## config.mk

```make
export PLATFORM = asap7
export DESIGN_NAME = color_scan_arbiter
export DESIGN_NICKNAME = d
export VERILOG_FILES = /design/src/rtl/color_scan_arbiter.sv
export SDC_FILE = /design/constraint.sdc
export NUM_CORES = 1
export LEC_CHECK = 0
export BUFFER_PORTS_ARGS = -buffer_cell BUFx2_ASAP7_75t_R
export CORE_MARGIN = 2
export CORE_UTILIZATION = 50
export CORNER = BC
export DETAILED_ROUTE_END_ITERATION = 8
export GPL_ROUTABILITY_DRIVEN = 0
export PLACE_DENSITY = 0.84
export SYNTH_ARGS = -nofsm -noshare
export SYNTH_HDL_FRONTEND = slang
export SYNTH_SLANG_ARGS = --single-unit
```

## constraint.sdc

```tcl
# times in ps, capacitances in fF
create_clock -name clk -period 180 [get_ports clk]
set_clock_uncertainty 20 [all_clocks]
set_input_delay 9 -clock clk [delete_from_list [all_inputs] [get_ports clk]]
set_output_delay 9 -clock clk [all_outputs]
set_load 1 [all_outputs]
```

## src/rtl/color_scan_arbiter.sv

```systemverilog
// rtl/color_scan_arbiter.sv - round-robin arbiter sharing one color_detector between two requesters
// Optional macro COLOR_SCAN_TIMEOUT_EN builds the detector timeout counter and the 'E'/result_err path.
module color_scan_arbiter #(
    parameter int TIMEOUT = 16384
) (
    input  logic       clk,
    input  logic       rst,
    input  logic [1:0] req,
    output logic [1:0] ack,
    output logic [7:0] result,
    output logic       result_err,
    output logic       busy,
    input  logic       cam_frame_end,
    output logic       cam_freeze,
    output logic       detect_color,
    input  logic       det_done,
    input  logic [7:0] det_color
);

    if (TIMEOUT < 2) begin : g_bad_timeout
        $error("color_scan_arbiter: TIMEOUT must be at least 2");
    end

    typedef enum logic [2:0] {
        S_IDLE,
        S_WAIT_FRAME,
        S_START,
        S_BUSY,
        S_REPLY
    } state_e;

    state_e     state_q, state_d;
    logic       gnt_id_q, gnt_id_d;
    logic       last_id_q, last_id_d;
    logic [1:0] ack_q, ack_d;
    logic [7:0] result_q, result_d;
    logic       busy_q, busy_d;
    logic       freeze_q, freeze_d;
    logic       detect_q, detect_d;

`ifdef COLOR_SCAN_TIMEOUT_EN
    localparam int CNT_W = (TIMEOUT > 2) ? $clog2(TIMEOUT) : 1;
    localparam logic [CNT_W-1:0] CNT_LAST = CNT_W'(TIMEOUT - 1);

    logic [CNT_W-1:0] cnt_q, cnt_d;
    logic             err_q, err_d;
    logic             timed_out;

    assign timed_out = (cnt_q == CNT_LAST);
`endif

    always_ff @(posedge clk) begin
        if (rst) begin
            state_q   <= S_IDLE;
            gnt_id_q  <= 1'b0;
            last_id_q <= 1'b1;
            ack_q     <= 2'b00;
            result_q  <= 8'h00;
            busy_q    <= 1'b0;
            freeze_q  <= 1'b0;
            detect_q  <= 1'b0;
`ifdef COLOR_SCAN_TIMEOUT_EN
            cnt_q     <= '0;
            err_q     <= 1'b0;
`endif
        end else begin
            state_q   <= state_d;
            gnt_id_q  <= gnt_id_d;
            last_id_q <= last_id_d;
            ack_q     <= ack_d;
            result_q  <= result_d;
            busy_q    <= busy_d;
            freeze_q  <= freeze_d;
            detect_q  <= detect_d;
`ifdef COLOR_SCAN_TIMEOUT_EN
            cnt_q     <= cnt_d;
            err_q     <= err_d;
`endif
        end
    end

    // Requests are ignored while an ack is still out, so a requester that
    // has not yet dropped req is not granted a second scan.
    always_comb begin
        state_d  = state_q;
        gnt_id_d = gnt_id_q;
        case (state_q)
            S_IDLE: begin
                if (ack_q == 2'b00 && req != 2'b00) begin
                    state_d  = S_WAIT_FRAME;
                    gnt_id_d = (req == 2'b11) ? ~last_id_q : req[1];
                end
            end
            S_WAIT_FRAME: begin
                if (cam_frame_end) begin
                    state_d = S_START;
                end
            end
            S_START: state_d = S_BUSY;
            S_BUSY: begin
                if (det_done) begin
                    state_d = S_REPLY;
                end
`ifdef COLOR_SCAN_TIMEOUT_EN
                else if (timed_out) begin
                    state_d = S_REPLY;
                end
`endif
            end
            S_REPLY: state_d = S_IDLE;
            default: state_d = S_IDLE;
        endcase
    end

    always_comb begin
        ack_d     = 2'b00;
        result_d  = result_q;
        busy_d    = (state_q != S_IDLE);
        freeze_d  = freeze_q;
        detect_d  = 1'b0;
        last_id_d = last_id_q;
`ifdef COLOR_SCAN_TIMEOUT_EN
        cnt_d     = cnt_q;
        err_d     = err_q;
`endif
        case (state_q)
            S_WAIT_FRAME: begin
                if (cam_frame_end) begin
                    freeze_d = 1'b1;
                end
            end
            S_START: begin
                detect_d = 1'b1;
`ifdef COLOR_SCAN_TIMEOUT_EN
                cnt_d    = '0;
`endif
            end
            S_BUSY: begin
                // A done landing on the timeout cycle still delivers its colour.
                if (det_done) begin
                    result_d = det_color;
`ifdef COLOR_SCAN_TIMEOUT_EN
                    err_d    = 1'b0;
`endif
                end
`ifdef COLOR_SCAN_TIMEOUT_EN
                else if (timed_out) begin
                    result_d = 8'h45;
                    err_d    = 1'b1;
                end else begin
                    cnt_d = cnt_q + 1'b1;
                end
`endif
            end
            S_REPLY: begin
                ack_d[gnt_id_q] = 1'b1;
                freeze_d        = 1'b0;
                last_id_d       = gnt_id_q;
            end
            default: ;
        endcase
    end

    assign ack          = ack_q;
    assign result       = result_q;
    assign busy         = busy_q;
    assign cam_freeze   = freeze_q;
    assign detect_color = detect_q;
`ifdef COLOR_SCAN_TIMEOUT_EN
    assign result_err   = err_q;
`else
    assign result_err   = 1'b0;
`endif

endmodule

```

=== After elaboration in Yosys (flattened, before gate mapping) ===
Cells that the tools add are included.

* Reductions and logical operators: 12
* Eq/ne operators: 8
* Magnitude comparators: 2
* Bitwise gates (word level): 2
* Mux-type cells: 10

{| class="wikitable"
|+ Operator list
! operator !! count
|-
| case mux 3 bit (4 select lines) || 1
|-
| two-way mux 3 bit || 3
|-
| == test 3 x 2 -> 1 bit, second input constant || 2
|-
| inequality test 2 bit, second input constant || 3
|-
| AND reduction 2 bit || 3
|-
| two-way mux 1 bit || 4
|-
| nonzero test 2 bit || 2
|-
| == test 3 x 1 -> 1 bit, second input constant || 1
|-
| == test 3 bit, second input constant || 1
|-
| zero test 3 bit || 1
|-
| AND reduction 3 bit || 1
|-
| nonzero test 3 bit || 1
|-
| == test 2 bit, second input constant || 1
|-
| logical AND 1 bit || 2
|-
| zero test 2 bit || 1
|-
| less-than comparator 1 x 2 -> 1 bit, second input constant || 1
|-
| NOT 1 bit || 2
|-
| case mux 1 bit (2 select lines) || 1
|-
| OR reduction 2 bit || 1
|-
| demux 1 bit (select 1 bit) || 1
|-
| >= comparator 1 bit, second input constant || 1
|}

* Word-level logic and storage cells: 42
* Bits in registers: 18
* Output and inout port bits: 14
* Input bits: 14

=== Logic depth before layout (Yosys ltp) ===
Gate-level depths: netlist (run 1).

* Word-level depth: 4
* Mapped depth: 5
* Gate-level depth less buffers: 3

=== Worst setup path before layout (run 1) ===
OpenSTA, ideal clock, no wires.

* Path kind: register -> register
* Start point: register state_q[0]
* End point: register result_q[6], in the netlist result[6]
* Period minus slack after synthesis: 157.1 ps
* Arrival: 127.0 ps
* Slack: 22.9 ps
* Required time: 149.9 ps
* Buffers on the path: 2
* Stages on the path, launching flop included: 6
* Setup time: 10.1 ps
* Cells stage by stage: DFFHQNx1 BUFx6f OR2x2 BUFx6f OR3x1 OA211x2

* Cells in the longest elaborated chain, start to end: 2

{| class="wikitable"
|+ RTL lines
! element !! line !! text
|-
| from (decl) || 32 || <nowiki>state_e state_q, state_d;</nowiki>
|-
| from (signal assigned) || 67 || <nowiki>state_q <= state_d;</nowiki>
|-
| == test 3 x 2 -> 1 bit || 126 || <nowiki>case (state_q)</nowiki>
|-
| AND reduction 2 bit (no line) || -- ||
|-
| to (signal assigned) || 71 || <nowiki>result_q <= result_d;</nowiki>
|-
| to (decl) || 36 || <nowiki>logic [7:0] result_q, result_d;</nowiki>
|}

No other way between the ends.
A chain may end at the register's enable or synchronous reset.

=== Worst setup path in the final report (run 1) ===
* Start point: register state_q[2]
* End point: register result_q[6], in the netlist result[6]

Same word-level chain as after synthesis.

==> metrics.txt, run 1 <==
status finished, final reports clean; RSZ-0062 raised after global routing false; first-pass GRT wire length 399 um; Nets 153; most common cell in the netlist INVx1; hold path start det_color[0]; post-synthesis cell area 11.18 um^2; Avg WL per Cell roughly 1.4 um; switching share of power 25.75%; Sequential Area 5.249 um^2; delay-heaviest family, CP simple AND/OR/NAND/NOR gates; IO Pins 28; row cnt 16; Seq pwr share 56.9%; vias in the first global route 891; biggest area consumer among synthesized cells DFFHQNx1; DP Cell Count 145; die area 76.20 um^2; Final setup viols 0; worst vdd ir 5.561 mV; post-synthesis cell count 89; combinational share of power 19.9%; M4 Wirelength 25 um; antenna-violating nets left 0; synthesized net count between 100 and 150; Root Driver BUFx2; Area contributors post-synth DFFHQNx1, OA211x2, INVx1, OR3x1, NAND2x1; post-synth top area share 46.94%; sw power 0.00007398 W; dpl cell area 13.76 um^2; Post-synth top cells INVx1, DFFHQNx1, OA211x2; port buffer count 26; Yosys reg bits 18; area grow syn2layout 38.72%; TritonRoute pass-1 iters 2; max frequency about 6.2 GHz; Vias per Instance 5.485; Post-CTS Hold Fix Bufs 21; Worst EP required 194 ps; Worst Hold Class in2reg; Antenna Cells 0; Core Region 20.06 um^2; RR Endpoint result[6]$_SDFFE_PP0P_; clock-pin transition on the worst setup and hold timing paths 21 ps; post-synthesis sequential area ratio between 40% and 50%; share of post-route cells with drive strength above 1 52.55%; worst-margin pin slew 58.68 ps; fin cells 169; PD cells 18,520 mW/mm^2; synth warn 1; Setup crit end kind flop; Die Ht 8.729 um; GRT overflow 0; ys async rst share 0%; # Max-Cap Violations 0; Num CTS Buffers 3; Hold Path Stages 4; largest net degree at the start of global routing 11; sum of buffers and inverters on the critical path 0; post-DP HPWL 181.9 um; fin area approximately 16 um^2; Max Root-Sink Buffers 2; CP Cell Sequence NAND2x1, NOR2x2, OA211x2; drt drc 0; Die W 8.729 um; Hold EP result[0]$_SDFFE_PP0P_; post-synth cell types 19; CP Depth 3; fill count 107; LEAKAGE 9.384 nW; routed wl M3 around 110 um; Worst-Skew Late Latency 32 ps; gr usage total roughly 4.0%; starting density of the core 55.74%; postcts setup bufs 0; Pint approximately 0.00021 W; Hold Violations, Final 0; CTS tree done; setup TNS 0 ps; CP Class reg2reg; multi-input logic area 4.461 um^2; worst rel slew slack 81.66%; reg2reg start state_q[2]$_SDFFE_PP0P_; critical path startpoint category flop; Pwr Total 0.0002873 W; cts repair resizes 0; DR vias ~930; Slowest-stage cell, CP DFFHQNx1; fin crit period 160.1 ps; worst stage delay on the critical path 51 ps; share of total power in the clock network 23.3%; post-synthesis average cell area ~0.13 um^2; R2R Setup Slk 20 ps; Hold WS 2.634 ps; # H-tree levels 1; ys flop type DFFHQNx1; Max Slew Vio Count 0; Routed WL 241 um; Worst Path Max Fanout 9; routed length on M2 84 um; R2R depth 3; DR iter-0 viols 27; final worst path period share 88.96%; Clock Sinks 18; CP Data Arrival Time 174 ps
-- tightest hold or removal path, delay by kind of cell --
kind,cells,cell delay [ps]
AND/OR/NAND/NOR,1,9
AO/OA/AOI/OAI,1,16
buffers and inverters,2,21
-- power groups by stage --
stage,combinational [W],clock [W],sequential (W)
after floorplan,0.0000353,0,0.000168
after global placement,0.0000457,0,0.000169
after detailed placement,0.0000463,0,0.000169
after CTS,0.0000569,0.0000683,0.000163
after global routing,0.0000597,0.0000723,0.000164
final,0.0000571,0.0000668,0.000163
-- per-layer routing --
layer	vias to the layer above	track usage [%]	part of all wire [%]
M1	386	-	-
M7	-	0	0
M3	60	7.794	46
M2	457	7.228	35
M6	0	0	0
M5	0	2.406	8.7
M4	24	2.166	10
-- through the flow --
step	setup slack (ps)	utilization, %
after floorplan	22.89	-
final	19.87	77.33
after global placement	18.01	68.60
after CTS	20.73	77.33
after global routing	12.76	77.33
after detailed placement	14.13	68.60
-- registers in the layout, summed over array words and instances (netlist names) --
| name | flops |
|---|---|
| cam_freeze | 1 |
| ack | 2 |
| detect_color | 1 |
| last_id_q | 1 |
| result | 8 |
| busy | 1 |
| gnt_id_q | 1 |
| state_q | 3 |
-- cells by family after synthesis --
| kind of cell | count (synthesis) | share of synthesized area [%] |
|---|---|---|
| buf+inv | 26 | 12.78 |
| other cells | 1 | 0.3911 |
| flops | 18 | 46.94 |
| simple gates | 24 | 19.82 |
| compound gates | 20 | 20.08 |
-- layout make-up --
class	count	area share (%)
multi-input combinational	44	28.76
tie	1	0.2820
clock buffer	3	1.410
sequential	18	33.83
timing repair buffer	50	23.78
inverter	21	5.921
tap	32	6.015
-- how the worst max path moves through the flow --
stage	from	to
finish	state_q[2]$_SDFFE_PP0P_	result[6]$_SDFFE_PP0P_
global route	state_q[2]$_SDFFE_PP0P_	result[6]$_SDFFE_PP0P_
detailed placement	state_q[2]$_SDFFE_PP0P_	result[1]$_SDFFE_PP0P_
global placement	state_q[2]$_SDFFE_PP0P_	result[4]$_SDFFE_PP0P_
CTS	state_q[2]$_SDFFE_PP0P_	result[6]$_SDFFE_PP0P_
floorplan	state_q[0]$_SDFFE_PP0P_	result[6]$_SDFFE_PP0P_
-- cell usage in the layout, fill, tap and decap left out, drive strengths merged --
master | Yosys | layout
AND4 | 1 | 1
OA211 | 13 | 13
INV | 21 | 21
AND3 | 2 | 2
OAI21 | 2 | 2
BUF | 5 | 53
OR2 | 1 | 1
NOR2 | 2 | 2
OR3 | 10 | 10
NAND2 | 5 | 5
TIELO | 1 | 1
AND2 | 1 | 1
OR4 | 2 | 2
AOI21 | 1 | 1
DFFHQN | 18 | 18
AO21 | 2 | 2
OA21 | 2 | 2
(Power assumes the default switching activity.)
==> run 2: changes to the inputs <==
--- a/config.mk
+++ b/config.mk
@@ -6,12 +6,13 @@
 export NUM_CORES = 1
 export LEC_CHECK = 0
 export BUFFER_PORTS_ARGS = -buffer_cell BUFx2_ASAP7_75t_R
+export CORE_ASPECT_RATIO = 1.5
 export CORE_MARGIN = 2
-export CORE_UTILIZATION = 50
+export CORE_UTILIZATION = 45
 export CORNER = BC
 export DETAILED_ROUTE_END_ITERATION = 8
 export GPL_ROUTABILITY_DRIVEN = 0
-export PLACE_DENSITY = 0.84
+export PLACE_DENSITY = 0.8
 export SYNTH_ARGS = -nofsm -noshare
 export SYNTH_HDL_FRONTEND = slang
 export SYNTH_SLANG_ARGS = --single-unit
==> constraint.sdc (replaced) <==
# times in ps, capacitances in fF
create_clock -name clk -period 130 [get_ports clk]
set_clock_uncertainty 20 [all_clocks]
set_input_delay 6.5 -clock clk [delete_from_list [all_inputs] [get_ports clk]]
set_output_delay 6.5 -clock clk [all_outputs]
set_load 1 [all_outputs]
==> metrics.txt, run 2 (synthesis gave the netlist of run 1 again) <==
status finished with violations; violated checks negative setup slack; max frequency 6.658 GHz; Max Slew Vio Count 0; drt drc 0; routed wl M3 126 um; Antenna Cells 0; Vias per Instance 5.119; PD cells between 20,000 and 25,000 mW/mm^2; Avg WL per Cell 1.361 um; DP Cell Count 167; largest net degree at the start of global routing 11; # Max-Cap Violations 0; RSZ-0062 raised after global routing true; PnR worst setup slack -20.19 ps; share of post-route cells with drive strength above 1 59.33%; Worst Hold Class in2reg; IO Pins 28; combinational share of power 24.6%; final worst path period share 115.5%; worst-margin pin slew 27.80 ps; reg2reg start state_q[0]$_SDFFE_PP0P_; routed length on M2 83 um; switching share of power 25.75%; Worst Path Max Fanout 4; worst setup path startpoint state_q[0]$_SDFFE_PP0P_; gr usage total 4.261%; hold path start det_color[4]; CP Class reg2reg; CTS tree done; # H-tree levels 1; Core Region 23.74 um^2; DR vias 993; row cnt 22; Hold Violations, Final 0; area grow syn2layout 56.58%; antenna-violating nets left 0; clock-pin transition on the worst setup and hold timing paths 21 ps; LEAKAGE 11.26 nW; port buffer count 26; worst vdd ir 7.880 mV; TritonRoute pass-1 iters 4; first-pass GRT wire length 454 um; R2R depth 4; R2R Setup Slk -20 ps; CP Data Arrival Time 162 ps; die area about 82 um^2; Root Driver BUFx2; post-DP HPWL 196.5 um; Seq pwr share 53.6%; Hold EP result[4]$_SDFFE_PP0P_; Worst EP required 142 ps; Hold Path Stages 4; Die Ht approximately 10 um; Sequential Area 5.263 um^2; sw power about 0.00011 W; most frequent cells in the layout BUFx2, INVx1, DFFHQNx1; Worst-Skew Late Latency 32 ps; most common cell after layout, fill and taps aside BUFx2; Setup crit end kind flop; fin cells 194; final core occ between 70 and 80%; fill count 130; Nets 166; GRT overflow 0; share of total power in the clock network a little over a fifth; Die W a little over 8 um; Max Root-Sink Buffers 2; DR iter-0 viols 11; M4 Wirelength roughly 39 um; Clock Sinks 18; Final setup viols 18; flip-flop count of the largest register after layout 8; Num CTS Buffers 3; Routed WL approximately 260 um; critical path startpoint category flop; fin crit period 150.2 ps; starting density of the core 47.11%; RR Endpoint gnt_id_q$_SDFFE_PP0P_; multi-input logic area 4.870 um^2; Pint 0.0003141 W; vias in the first global route 1,044; worst rel slew slack 91.31%
## run 2: worst max-delay path by stage
stage | endpoint
after floorplan | result[6]$_SDFFE_PP0P_
after global placement | gnt_id_q$_SDFFE_PP0P_
after detailed placement | gnt_id_q$_SDFFE_PP0P_
after CTS | gnt_id_q$_SDFFE_PP0P_
after global routing | gnt_id_q$_SDFFE_PP0P_
final | gnt_id_q$_SDFFE_PP0P_
## run 2: power by group through the flow
stage                     Sequential, W  Clock [W]  Combinational (W)
after global placement         0.000234          0          0.0000815
final                          0.000227  0.0000924           0.000104
after global routing           0.000227   0.000100           0.000109
after floorplan                0.000233          0          0.0000489
after CTS                      0.000227  0.0000942           0.000101
after detailed placement       0.000234          0          0.0000829
## run 2: final cells by class
class | instances | area share [%]
tie | 1 | 0.2498
sequential | 18 | 30.06
timing repair buffer | 62 | 27.98
multi-input combinational | 45 | 27.81
clock buffer | 3 | 1.249
tap | 44 | 7.327
inverter | 21 | 5.329
## run 2: what timing repair did
action	CTS	global route
setup buffers	0	1
pin swaps	6	1
gates cloned	0	1
hold endpoints to repair	18	0
hold buffers	22	0
gates resized for setup	6	1
endpoints found under the setup margin	18	19
## run 2: per-layer routing
layer,vias up,GRT usage [%],share of wire (%)
M7,-,0,0
M6,0,0,0
M2,496,7.371,31
M5,0,2.047,4.9
M3,67,8.409,48
M4,17,3.108,15
M1,413,-,-
## run 2: critical path: stages, from the launching register on
cell and delay, ps:
DFFHQNx2 53, BUFx3 20, AND3x4 18, AO21x1 14
OA211x2 25
## run 2: metrics by stage
step	area (um^2)	TNS, ps	hold slack [ps]	total power [W]	setup slack (ps)
6_report	17.51	-256.3	0.6373	0.0004231	-20.19
5_1_grt	17.51	-300.8	0.5860	0.0004364	-22.30
4_1_cts	17.28	-237.1	0.05868	0.0004225	-18.66
3_5_place_dp	15.16	-329.4	10.33	0.0003168	-23.62
3_3_place_gp	15.16	-305.1	10.03	0.0003152	-22.49
2_1_floorplan	11.18	-299.2	-17.10	0.0002819	-27.11
==> run 3: changes to the inputs <==
--- a/config.mk
+++ b/config.mk
@@ -13,6 +13,7 @@
 export DETAILED_ROUTE_END_ITERATION = 8
 export GPL_ROUTABILITY_DRIVEN = 0
 export PLACE_DENSITY = 0.8
+export REMOVE_ABC_BUFFERS = 1
 export SYNTH_ARGS = -nofsm -noshare
 export SYNTH_HDL_FRONTEND = slang
 export SYNTH_SLANG_ARGS = --single-unit
==> metrics.txt, run 3 (synthesis gave the netlist of run 1 again) <==
gr usage total 4.324%; post-DP HPWL 196.1 um; status finished with violations; DR iter-0 viols 27; TritonRoute pass-1 iters 2; final core occ 71.93%; Root Driver BUFx2; Routed WL 287 um; worst-margin pin slew 32.61 ps; drt drc 0; violated checks negative hold slack, negative setup slack; DR vias 1,039; RSZ-0062 raised after global routing true; Die W 8.070 um; sum of buffers and inverters on the critical path 0; delay-heaviest family, CP simple AND/OR/NAND/NOR gates; Hold Path Stages 4; Setup crit end kind flop; worst rel slew slack 89.81%; R2R depth 3; vias in the first global route 1,006; CTS tree done; Die Ht 10.11 um; share of post-route cells with drive strength above 1 between 50% and 60%; LEAKAGE approximately 11 nW; Core Region 23.74 um^2; Final setup viols 17; Worst EP required 143 ps; switching share of power 26.39%; Max Slew Vio Count 0; Max Root-Sink Buffers 2; sw power ~0.00011 W; GRT overflow 0; reg2reg start state_q[0]$_SDFFE_PP0P_; worst vdd ir 10.81 mV; PD cells 24,380 mW/mm^2; Vias per Instance 5.440; Avg WL per Cell 1.503 um; CP Cell Sequence OR2x6, OR3x1, OA211x2; share of total power in the clock network 22.7%; RR Endpoint result[5]$_SDFFE_PP0P_; die area 81.55 um^2; clock-pin transition on the worst setup and hold timing paths about 23 ps; Num CTS Buffers 3; Nets ~160; final worst path period share 114.9%; routed wl M3 between 100 and 150 um; critical path startpoint category flop; PnR worst setup slack -19.31 ps; # H-tree levels 1; Slowest-stage cell, CP DFFHQNx1; # Max-Cap Violations 0; Antenna Cells 0; port buffer count 26; worst stage delay on the critical path between 40 and 50 ps; M4 Wirelength approximately 32 um; Seq pwr share a little over half; Worst-Skew Late Latency 32 ps; hold path start det_color[7]; Pint 0.0003064 W; Clock Sinks 18; max frequency 6.697 GHz; largest net degree at the start of global routing 12; R2R Setup Slk -19 ps; row cnt 22; first-pass GRT wire length 453 um; fin crit period 149.3 ps; CP Class reg2reg; most common cell after layout, fill and taps aside BUFx2; area grow syn2layout 52.67%; antenna-violating nets left 0; Max Used Layer M5; Hold Violations, Final 1; starting density of the core between 40% and 50%; routed length on M2 96 um; IO Pins 28; most frequent cells in the layout BUFx2, INVx1, DFFHQNx1; Hold EP result[7]$_SDFFE_PP0P_; combinational share of power 23.0%; flip-flop count of the largest register after layout 8; Worst Hold Class in2reg; Worst Path Max Fanout 11; Hold WS -0.3580 ps; CP Data Arrival Time 162 ps
-- run 3: area by class of cell --
cell class / instances / area, um^2
Clock buffer: 3 / 0.2187
Fill cell: 119 / 6.663
Inverter: 21 / 0.9331
Multi-Input combinational cell: 45 / 4.709
Sequential cell: 18 / 5.249
Tap cell: 44 / 1.283
Tie cell: 1 / 0.04374
Timing Repair Buffer: 59 / 4.636
-- run 3: worst min-delay path, stage by stage --
cell and delay (ps):
BUFx2 10, BUFx2 11, OR3x1 9, OA211x2 16
-- run 3: per-layer routing --
| layer | vias up | global-route usage, % |
|---|---|---|
| M1 | 407 | - |
| M2 | 554 | 7.220 |
| M3 | 65 | 9.323 |
| M4 | 13 | 2.615 |
| M5 | 0 | 1.894 |
| M6 | 0 | 0 |
| M7 | - | 0 |
-- run 3: timing repair --
item,CTS,global route
hold endpoints to repair,18,0
pin swaps,10,6
setup buffers,3,1
setup endpoints to repair,17,18
gates cloned,2,0
hold buffers,19,0
resized for setup,7,1
-- run 3: how the worst max path moves through the flow --
stage / depth (start not counted) / to / slack (ps) / startpoint
6_report: 3 / result[5]$_SDFFE_PP0P_ / -19 / state_q[0]$_SDFFE_PP0P_
5_1_grt: 5 / result[5]$_SDFFE_PP0P_ / -20 / state_q[2]$_SDFFE_PP0P_
4_1_cts: 3 / result[5]$_SDFFE_PP0P_ / -15 / state_q[0]$_SDFFE_PP0P_
3_5_place_dp: 4 / gnt_id_q$_SDFFE_PP0P_ / -23 / state_q[2]$_SDFFE_PP0P_
3_3_place_gp: 3 / result[0]$_SDFFE_PP0P_ / -22 / state_q[0]$_SDFFE_PP0P_
2_1_floorplan: 3 / result[0]$_SDFFE_PP0P_ / -42 / state_q[2]$_SDFFE_PP0P_
-- run 3: per-stage QoR --
step,power [W],setup TNS (ps),cells,setup slack (ps),area (um^2)
finish,0.0004163,-223.8,191,-19.31,17.07
global route,0.0004248,-271.4,191,-19.96,17.07
CTS,0.0004123,-196.9,190,-14.96,16.97
detailed placement,0.0003074,-299.8,163,-23.09,14.70
global placement,0.0003061,-282.2,163,-22.13,14.70
floorplan,0.0002756,-470.8,84,-42.31,10.67
-- run 3: power by group through the flow --
stage | combinational (W) | clock, W | sequential, W
final | 0.0000958 | 0.0000944 | 0.000226
after global routing | 0.0000994 | 0.0000987 | 0.000227
after CTS | 0.0000926 | 0.0000934 | 0.000226
after detailed placement | 0.0000731 | 0 | 0.000234
after global placement | 0.0000720 | 0 | 0.000234
after floorplan | 0.0000402 | 0 | 0.000235
